File: src/rtl/div_pkg.sv
// Shared types and helpers for the divider issue/retire stage.
package div_pkg;

  localparam int DIVIDEND_W = 16;
  localparam int DIVISOR_W  = 8;

  typedef enum logic [1:0] {IDLE, SETTLE, HOLD} div_state_t;

  // All-ones quotient returned for a divide-by-zero; callers cast to their width.
  function automatic logic [63:0] dbz_quotient(input int width);
    return {64{1'b1}} >> (64 - width);
  endfunction

endpackage

File: src/rtl/div_op_fifo.sv
// Operand-pair FIFO: power-of-two depth, registered occupancy count, combinational head read.
module div_op_fifo #(
  parameter int WIDTH = 24,
  parameter int DEPTH = 4
) (
  input  logic             clk,
  input  logic             rst,
  input  logic             push,
  input  logic             pop,
  input  logic [WIDTH-1:0] wr_data,
  output logic [WIDTH-1:0] rd_data,
  output logic             full,
  output logic             empty
);

  localparam int AW = $clog2(DEPTH);

  logic [WIDTH-1:0] mem [DEPTH];
  logic [AW-1:0]    wr_ptr;
  logic [AW-1:0]    rd_ptr;
  logic [AW:0]      count;
  logic             do_push;
  logic             do_pop;

  assign full    = (count == (AW+1)'(DEPTH));
  assign empty   = (count == '0);
  assign do_push = push && !full;
  assign do_pop  = pop && !empty;
  assign rd_data = mem[rd_ptr];

  always_ff @(posedge clk or posedge rst) begin
    if (rst) begin
      wr_ptr <= '0;
      rd_ptr <= '0;
      count  <= '0;
    end else begin
      if (do_push) wr_ptr <= wr_ptr + AW'(1);
      if (do_pop)  rd_ptr <= rd_ptr + AW'(1);
      case ({do_push, do_pop})
        2'b10:   count <= count + (AW+1)'(1);
        2'b01:   count <= count - (AW+1)'(1);
        default: count <= count;
      endcase
    end
  end

  // Storage needs no reset: entries are only read once the count says they are valid.
  always_ff @(posedge clk) begin
    if (do_push) mem[wr_ptr] <= wr_data;
  end

endmodule

File: src/rtl/div_issue_ctrl.sv
// Issue/retire stage feeding a combinational divider; captures results after a fixed settle time.
// Optional consistency check of non-zero-divisor results is enabled by defining DIV_CHECK_EN.
module div_issue_ctrl
  import div_pkg::div_state_t, div_pkg::DIVIDEND_W, div_pkg::DIVISOR_W, div_pkg::dbz_quotient;
#(
  parameter int DIVIDEND = DIVIDEND_W,
  parameter int DIVISOR  = DIVISOR_W,
  parameter int DEPTH    = 4,
  parameter int SETTLE   = 1
) (
  input  logic                clk,
  input  logic                rst,
  input  logic                in_valid,
  output logic                in_ready,
  input  logic [DIVIDEND-1:0] in_dividend,
  input  logic [DIVISOR-1:0]  in_divisor,
  output logic [DIVIDEND-1:0] div_dividend,
  output logic [DIVISOR-1:0]  div_divisor,
  input  logic [DIVIDEND-1:0] div_quotient,
  input  logic [DIVISOR-1:0]  div_remainder,
  output logic                out_valid,
  input  logic                out_ready,
  output logic [DIVIDEND-1:0] out_quotient,
  output logic [DIVISOR-1:0]  out_remainder,
  output logic                out_dbz,
  output logic                out_err
);

  localparam int CNT_W  = $clog2(SETTLE + 1);
  localparam int PAIR_W = DIVIDEND + DIVISOR;

  div_state_t        state;
  div_state_t        state_next;
  logic [CNT_W-1:0]  cnt;
  logic [PAIR_W-1:0] head;
  logic              fifo_full;
  logic              fifo_empty;
  logic              pop;
  logic              capture;
  logic              err_next;

  assign in_ready = !fifo_full;

  div_op_fifo #(
    .WIDTH (PAIR_W),
    .DEPTH (DEPTH)
  ) u_fifo (
    .clk     (clk),
    .rst     (rst),
    .push    (in_valid && in_ready),
    .pop     (pop),
    .wr_data ({in_dividend, in_divisor}),
    .rd_data (head),
    .full    (fifo_full),
    .empty   (fifo_empty)
  );

`ifdef DIV_CHECK_EN
  localparam int CHK_W = DIVIDEND + DIVISOR;
  logic [CHK_W-1:0] recon;
  assign recon    = CHK_W'(div_quotient) * CHK_W'(div_divisor) + CHK_W'(div_remainder);
  assign err_next = (recon != CHK_W'(div_dividend)) || (div_remainder >= div_divisor);
`else
  assign err_next = 1'b0;
`endif

  always_comb begin
    state_next = state;
    pop        = 1'b0;
    capture    = 1'b0;
    case (state)
      div_pkg::IDLE: begin
        if (!fifo_empty) begin
          pop        = 1'b1;
          state_next = div_pkg::SETTLE;
        end
      end
      div_pkg::SETTLE: begin
        if (cnt == CNT_W'(1)) begin
          capture    = 1'b1;
          state_next = div_pkg::HOLD;
        end
      end
      div_pkg::HOLD: begin
        if (out_ready) state_next = div_pkg::IDLE;
      end
      default: state_next = div_pkg::IDLE;
    endcase
  end

  // Divider operands stay put outside SETTLE so the divider output is never disturbed mid-hold.
  always_ff @(posedge clk or posedge rst) begin
    if (rst) begin
      state         <= div_pkg::IDLE;
      cnt           <= '0;
      div_dividend  <= '0;
      div_divisor   <= '0;
      out_valid     <= 1'b0;
      out_quotient  <= '0;
      out_remainder <= '0;
      out_dbz       <= 1'b0;
      out_err       <= 1'b0;
    end else begin
      state <= state_next;
      if (pop) begin
        {div_dividend, div_divisor} <= head;
        cnt                         <= CNT_W'(SETTLE);
      end else if (state == div_pkg::SETTLE) begin
        cnt <= cnt - CNT_W'(1);
      end
      if (capture) begin
        out_valid <= 1'b1;
        if (div_divisor == '0) begin
          out_quotient  <= DIVIDEND'(dbz_quotient(DIVIDEND));
          out_remainder <= div_dividend[DIVISOR-1:0];
          out_dbz       <= 1'b1;
          out_err       <= 1'b0;
        end else begin
          out_quotient  <= div_quotient;
          out_remainder <= div_remainder;
          out_dbz       <= 1'b0;
          out_err       <= err_next;
        end
      end else if (state == div_pkg::HOLD && out_ready) begin
        out_valid <= 1'b0;
      end
    end
  end

endmodule

File: config.mk
export PLATFORM = ihp-sg13g2
export DESIGN_NAME = div_issue_ctrl
export DESIGN_NICKNAME = d
export VERILOG_FILES = /design/src/rtl/div_pkg.sv /design/src/rtl/div_op_fifo.sv /design/src/rtl/div_issue_ctrl.sv
export SDC_FILE = /design/constraint.sdc
export NUM_CORES = 1
export LEC_CHECK = 0
export BUFFER_PORTS_ARGS = -buffer_cell sg13g2_buf_4
export CORE_UTILIZATION = 57
export CTS_CLUSTER_DIAMETER = 100
export DETAILED_ROUTE_END_ITERATION = 8
export PLACE_DENSITY = 0.88
export SLEW_MARGIN = 20
export SYNTH_ARGS = -nofsm -noshare
export SYNTH_HDL_FRONTEND = slang
export SYNTH_HIERARCHICAL = 1
export SYNTH_SLANG_ARGS = --single-unit
File: constraint.sdc
create_clock -name clk -period 1.9 [get_ports clk]
set_input_delay 0 -clock clk [delete_from_list [all_inputs] [get_ports clk]]
set_output_delay 0 -clock clk [all_outputs]
set_load 0.05 [all_outputs]
==> results of run 1 <==
[routing by layer]
layer | up-vias | GRT usage, % | part of all wire (%)
Metal5 | - | 0 | 0
Metal4 | 0 | 0.159 | 2.6
Metal3 | 108 | 14.8 | 41
Metal2 | 2252 | 27.7 | 56
Metal1 | 2338 | - | -
[cell type report]
type / count / area [sq um]
Sequential cell: 156 / 7640
Fill cell: 697 / 4990
Multi-Input combinational cell: 246 / 4290
Timing Repair Buffer: 200 / 2660
Clock buffer: 49 / 1500
Tie cell: 97 / 704
Inverter: 23 / 127
Clock inverter: 4 / 21.8
[flip-flops by register name, summed over array words and instances (netlist names)]
| name | flops |
|---|---|
| out_dbz | 1 |
| u_fifo/rd_ptr | 2 |
| div_divisor | 8 |
| div_dividend | 16 |
| u_fifo/count | 3 |
| out_quotient | 16 |
| u_fifo/mem | 96 |
| cnt | 1 |
| u_fifo/wr_ptr | 2 |
| out_remainder | 8 |
| out_valid | 1 |
| state | 2 |
[power by group through the flow]
stage               Sequential, mW  Clock [mW]  Combinational (mW)
detailed placement            7.48           0                4.72
global placement              7.41           0                4.60
finish                        7.50        3.63                4.94
floorplan                     8.04           0                3.00
global route                  7.64        3.79                5.22
CTS                           7.48        3.61                4.87
[stage by stage]
step                      worst slack, ns  hold WS [ns]  power (mW)
after floorplan                     0.521        0.0810        11.0
after global placement              0.466         0.172        12.0
after detailed placement            0.383         0.173        12.2
after CTS                           0.358         0.162        15.9
after global routing                0.240         0.169        16.6
final                               0.338         0.178        16.1
[cells by family (layout without fill, tap and decap cells)]
| group | after synthesis | count (layout) | synth area share (%) |
|---|---|---|---|
| xor gates and xnor gates | 4 | 4 | 0.457 |
| DFF | 156 | 156 | 60.2 |
| muxes | 162 | 162 | 27.1 |
| AOI/OAI and AO/OA | 29 | 29 | 2.21 |
| other | 2 | 97 | 0.114 |
| and+or+nand+nor | 51 | 51 | 4.02 |
| buffers and inverters | 53 | 276 | 5.93 |
[synth_stat cells, drive strengths merged]
library cell	count	area share, %
a21o	2	0.20
a21oi	21	1.5
a221oi	1	0.11
and2	2	0.16
and4	1	0.13
buf	30	4.9
dfrbpq	156	60
inv	23	1.0
mux2	138	20
mux4	24	7.2
nand2	7	0.46
nand2b	5	0.36
nand3	2	0.14
nand3b	2	0.20
nor2	4	0.29
nor2b	6	0.46
nor3	20	1.5
nor4	2	0.34
o21ai	5	0.36
tiehi	1	0.057
tielo	1	0.057
xnor2	3	0.34
xor2	1	0.11
[worst max-delay path, stage by stage, from the launching register on]
cell and delay (ns):
dfrbpq_1 0.21, nor2_2 0.08, nand2_2 0.06, inv_2 0.05
nor2b_1 0.09, buf_1 0.18, nand3b_1 0.13, nor2_2 0.19
buf_1 0.25, mux2_1 0.20
[worst paths after layout]
check | endpoint | from | cells after the start
setup / recovery | u_fifo/mem[2][4]$_DFFE_PP_ | u_fifo/count[0]$_DFFE_PP0P_ | 9
hold / removal | state[1]$_DFFE_PP0P_ | out_ready | 3
setup reg to reg | u_fifo/mem[2][4]$_DFFE_PP_ | u_fifo/count[0]$_DFFE_PP0P_ | 9
hold reg to reg | out_quotient[4]$_DFFE_PP0P_ | out_quotient[4]$_DFFE_PP0P_ | 2
max in group asynchronous | div_divisor[0]$_DFFE_PP0P_ | rst | 5
min in group asynchronous | u_fifo/rd_ptr[0]$_DFFE_PP0P_ | rst | 3
[timing repair]
item | CTS | global route
hold buffers | 51 | 0
gates resized for setup | 0 | 0
hold endpoints to repair | 124 | 0
setup buffers | 0 | 0
==> summary.txt, run 1 <==
Setup path
  – Worst-path fanout max: 8
  – CP startpoint kind: register
  – Critical Path Sink Type: register
  – Reg2Reg Setup Slack: 0.34 ns
  – WS Path Type: register to register
  – Critical path arrival: 1.81 ns
  – Req. time, crit path: 2.15 ns

Floorplanning
  – Die H: 184 microns
  – # IOs: 104
  – Die Footprint: 0.0339 sq mm
  – Row Count: 39
  – Core Footprint: 0.0219 sq mm
  – Tap cells: 0
  – Initial core utilization: 57.9%
  – Die X: 184 microns

Power
  – Power per cell area: 948 mW/mm^2
  – Net switching power: 4.21 mW
  – Max VDD drop: 8.32 mV
  – Cell internal pwr: 11.9 mW
  – Switching portion of total power: 26.2%
  – Leakage: 499 nW
  – Seq pwr share: 46.7%
  – Clock power share: 22.6%
  – Gate power share: 30.7%

Final layout
  – Ant diodes: 0
  – Finished Cell Area: 0.0169 sq mm
  – Commonest non-fill, non-tap cell in the layout: dfrbpq_1
  – Area Overhead vs Synth: 33.5%
  – Share of cells above drive strength 1: 23.0%
  – Commonest non-fill, non-tap cells in the layout: 156 x dfrbpq_1, 127 x mux2_1, 102 x buf_4, 96 x tiehi, 51 x dlygate4sd3_1
  – Post-Layout Cell Count: 775
  – Finished Core Util: 77.3%
  – Final #Nets: 825

GRT
  – Grt ovf: 0
  – Largest net degree at the start of global routing: 17
  – Number of global-route vias before repair: 5136
  – Initial antenna violation count: 0
  – First-pass GRT wire length: 39000 microns
  – Total track usage: 10.3%

Outcome
  – Status: finished, violations left
  – Failing checks: max-fanout violations

Placed design
  – Placed Instances: 671
  – Number of port buffers: 102
  – Post-DP Area: 0.0146 sq mm
  – Hpwl dp: 16100 microns
  – RD Place Congestion: 0.475

Yosys
  – Ys Warns: 4
  – Flops & latches, synth: 156
  – Post-synth design cell area: 0.0127 sq mm
  – Synth cell types: 35
  – Mapped Cells: 457
  – Sequential area share after synthesis: 60.2%
  – Avg Cell Area, Syn: 27.8 sq um

Detailed routing
  – Starting DRT DRC Count: 290
  – Routed WL: 25600 microns
  – DRT antenna net count: 0
  – WL/cell: 33.1 microns
  – DR WL Metal4: 673 microns
  – Routed wl Metal3: 10600 microns
  – Via density: 6.06
  – DRC Markers: 0
  – DR vias: 4698
  – Metal2 Wirelength: 14300 microns
  – TritonRoute pass-1 iters: 4

Timing
  – RSZ-0062 raised after global routing: no
  – Max Freq: 0.640 GHz
  – Final Hold Vio Count: 0
  – Pins over their fanout limit: 1
  – Final setup TNS: 0 ns
  – Final max-slew violation count: 0
  – Final min period: 1.56 ns
  – Final Setup Violations: 0
  – Rel. slew slack: 81.1%
  – Fin crit share: 82.2%
  – Clock skew: 0.00833 ns
  – Worst-Margin Slew: 0.474 ns

Clock tree
  – # clock sinks: 156
  – TritonCTS Buffers: 49
  – Worst-skew pair later-pin latency: 0.37 ns
  – Root Buffer: buf_8
  – CTS tree: built
  – Worst-path clk slew: 0.03 ns
  – H-tree depth: 5
  – CTS Buffer Depth: 3

Worst hold path
  – Hold crit path type: primary input to register

Flow run
  – # Max-Cap Violations: 0
Power figures use the tool's default switching activity.
==> inputs of run 2 (changes only) <==
CORE_UTILIZATION = 51   (was 57)
PLACE_DENSITY = 0.83   (was 0.88)
clock period = 1.3 ns   (was 1.9 ns; I/O delays follow)
==> run 2 against run 1 <==
The flow still finishes with violations (max-fanout violations). Global-route usage decreased by 1.5 points. Fmax increased by 21%. First-iteration DRC count is 27% lower. Sequential share of layout area decreased by 0.75 points. Worst setup slack got worse by 0.33 ns. Largest power group unchanged. Register-to-register slack lost 0.33 ns. Cell area rose by 1.7%.
==> summary.txt, run 2 (synthesis gave the netlist of run 1 again) <==
Setup path
  – Crit Reg-Reg Startpoint: u_fifo/count[0]$_DFFE_PP0P_
  – Worst Setup SP: u_fifo/count[0]$_DFFE_PP0P_
  – Critical Path Most Common Cell: nor2b_2
  – Critical path arrival: 1.54 ns
  – Worst path cell trace: nor2_2 > nand2_2 > inv_2 > nor2b_2 > nand2_1 > a21oi_2 > nor2b_2 > buf_8 > buf_2 > mux2_1
  – CP startpoint kind: register
  – Critical Path Sink Type: register
  – WS Path Type: register to register
  – Highest cell delay on the worst timing path: 0.20 ns
  – Req. time, crit path: 1.55 ns
  – Worst-path fanout max: 3
  – Reg2Reg Setup Slack: 0.009 ns
  – CP max stage cell: dfrbpq_2

Power
  – Final Power: 23.6 mW
  – Cell internal pwr: 17.6 mW
  – Leakage: 629 nW
  – Power per cell area: 1370 mW/mm^2
  – Seq pwr share: 46.3%
  – Gate power share: 31.4%
  – Clock power share: 22.3%
  – Max VDD drop: 19.8 mV
  – Net switching power: 6.01 mW
  – Switching portion of total power: 25.5%

Final layout
  – Commonest non-fill, non-tap cell in the layout: dfrbpq_1
  – Reg with most FFs: u_fifo/mem
  – Commonest non-fill, non-tap cells in the layout: 155 x dfrbpq_1, 127 x mux2_1, 110 x buf_4, 96 x tiehi, 50 x dlygate4sd3_1
  – Final #Nets: 833
  – Area Overhead vs Synth: 35.8%
  – Largest register FFs: 96
  – Filler cells: 930
  – Ant diodes: 0
  – Regs by FF count: u_fifo/mem (96), div_dividend (16), out_quotient (16)
  – Finished Core Util: 70.6%
  – Share of cells above drive strength 1: 26.8%

Detailed routing
  – DRT antenna net count: 0
  – DR WL Metal4: 422 microns
  – TritonRoute pass-1 iters: 4
  – DR vias: 4568
  – Via density: 5.83
  – Routed WL: 24100 microns
  – Routed wl Metal3: 10100 microns
  – WL/cell: 30.8 microns
  – DRC Markers: 0
  – Starting DRT DRC Count: 213
  – Metal2 Wirelength: 13600 microns

Timing
  – Max Freq: 0.774 GHz
  – Final Hold Vio Count: 0
  – Rel. slew slack: 86.6%
  – Fin crit share: 99.3%
  – Final max-slew violation count: 0
  – Worst-Margin Slew: 0.335 ns
  – Clock skew: 0.00801 ns
  – Pins over their fanout limit: 1
  – RSZ-0062 raised after global routing: yes
  – Final Setup Violations: 0
  – Final min period: 1.29 ns

GRT
  – Largest net degree at the start of global routing: 17
  – Total track usage: 8.79%
  – Initial antenna violation count: 0
  – Number of global-route vias before repair: 4950
  – Grt ovf: 0
  – First-pass GRT wire length: 36600 microns

Clock tree
  – # clock sinks: 156
  – CTS tree: built
  – Root Buffer: buf_8
  – TritonCTS Buffers: 49
  – Worst-skew pair later-pin latency: 0.37 ns
  – Worst-path clk slew: 0.02 ns
  – CTS Buffer Depth: 3
  – H-tree depth: 5

Floorplanning
  – Die X: 193 microns
  – Die H: 193 microns
  – Core Footprint: 0.0244 sq mm
  – Initial core utilization: 52.0%
  – Row Count: 41
  – Die Footprint: 0.0372 sq mm
  – Tap cells: 0
  – # IOs: 104

Outcome
  – Failing checks: max-fanout violations
  – Status: finished, violations left

Placed design
  – RD Place Congestion: 0.482
  – Number of port buffers: 102
  – Hpwl dp: 16300 microns

Worst hold path
  – Hold crit path type: primary input to async pin

Flow run
  – # Max-Cap Violations: 0
[run 2: cell types whose count changed in the layout (fill, tap and decap cells not counted), sizes merged]
cell         previous run  this run
buf                   198       207
dlygate4sd3            51        50
[run 2: per-stage QoR]
step | setup TNS (ns) | cell area (sq um) | cells | hold WS [ns] | setup slack [ns]
detailed placement | -0.0143 | 14700 | 675 | 0.183 | -0.0125
CTS | -0.281 | 17100 | 778 | 0.00402 | -0.0267
global route | -2.65 | 17200 | 783 | 0.0161 | -0.0673
finish | 0 | 17200 | 783 | 0.0412 | 0.00863
global placement | 0 | 14700 | 675 | 0.168 | 0.0631
floorplan | 0 | 13400 | 552 | 0.0810 | 0.00340
[run 2: layer usage]
layer	global-route usage (%)	share of wire, %	up-vias
Metal2	23.3	56	2135
Metal4	0.132	1.7	4
Metal5	0	0.046	-
Metal1	-	-	2353
Metal3	12.8	42	76
[run 2: worst paths after layout]
check,depth (start not counted),to
worst max-delay path,10,u_fifo/mem[1][6]$_DFFE_PP_
worst min-delay path,2,u_fifo/count[0]$_DFFE_PP0P_
worst max register to register,10,u_fifo/mem[1][6]$_DFFE_PP_
worst min register to register,2,out_quotient[15]$_DFFE_PP0P_
max in group asynchronous,3,div_divisor[6]$_DFFE_PP0P_
min in group clk,3,state[1]$_DFFE_PP0P_
[run 2: power by group through the flow]
stage                     clock (mW)  sequential, mW  combinational, mW
after floorplan                    0            11.7               4.40
after CTS                       5.29            10.9               7.25
final                           5.26            10.9               7.41
after detailed placement           0            11.0               7.07
after global routing            5.52            11.1               7.86
after global placement             0            10.8               6.92
[run 2: layout make-up]
cell class / instances / area, sq um / share of cell area, %
clock buffer: 49 / 1500 / 8.73
clock inverter: 4 / 21.8 / 0.126
inverter: 23 / 127 / 0.737
multi-input combinational: 246 / 4300 / 25.0
sequential: 156 / 7640 / 44.3
tie: 97 / 704 / 4.08
timing repair buffer: 208 / 2940 / 17.0
[run 2: worst max-delay path: cells and delay by family, from the launching register on]
kind	cells	cell delay [ns]
AOI/OAI and AO/OA	1	0.09
buffers and inverters	3	0.27
DFF	1	0.20
muxes	1	0.17
and+or+nand+nor	5	0.44
[run 2: timing repair]
action / CTS / global route
setup buffers: 0 / 6
endpoints found under the hold margin: 123 / 0
hold buffers: 50 / 0
resized for setup: 4 / 15
pin swaps: 1 / 3
endpoints found under the setup margin: 35 / 92
cloned: 0 / 0
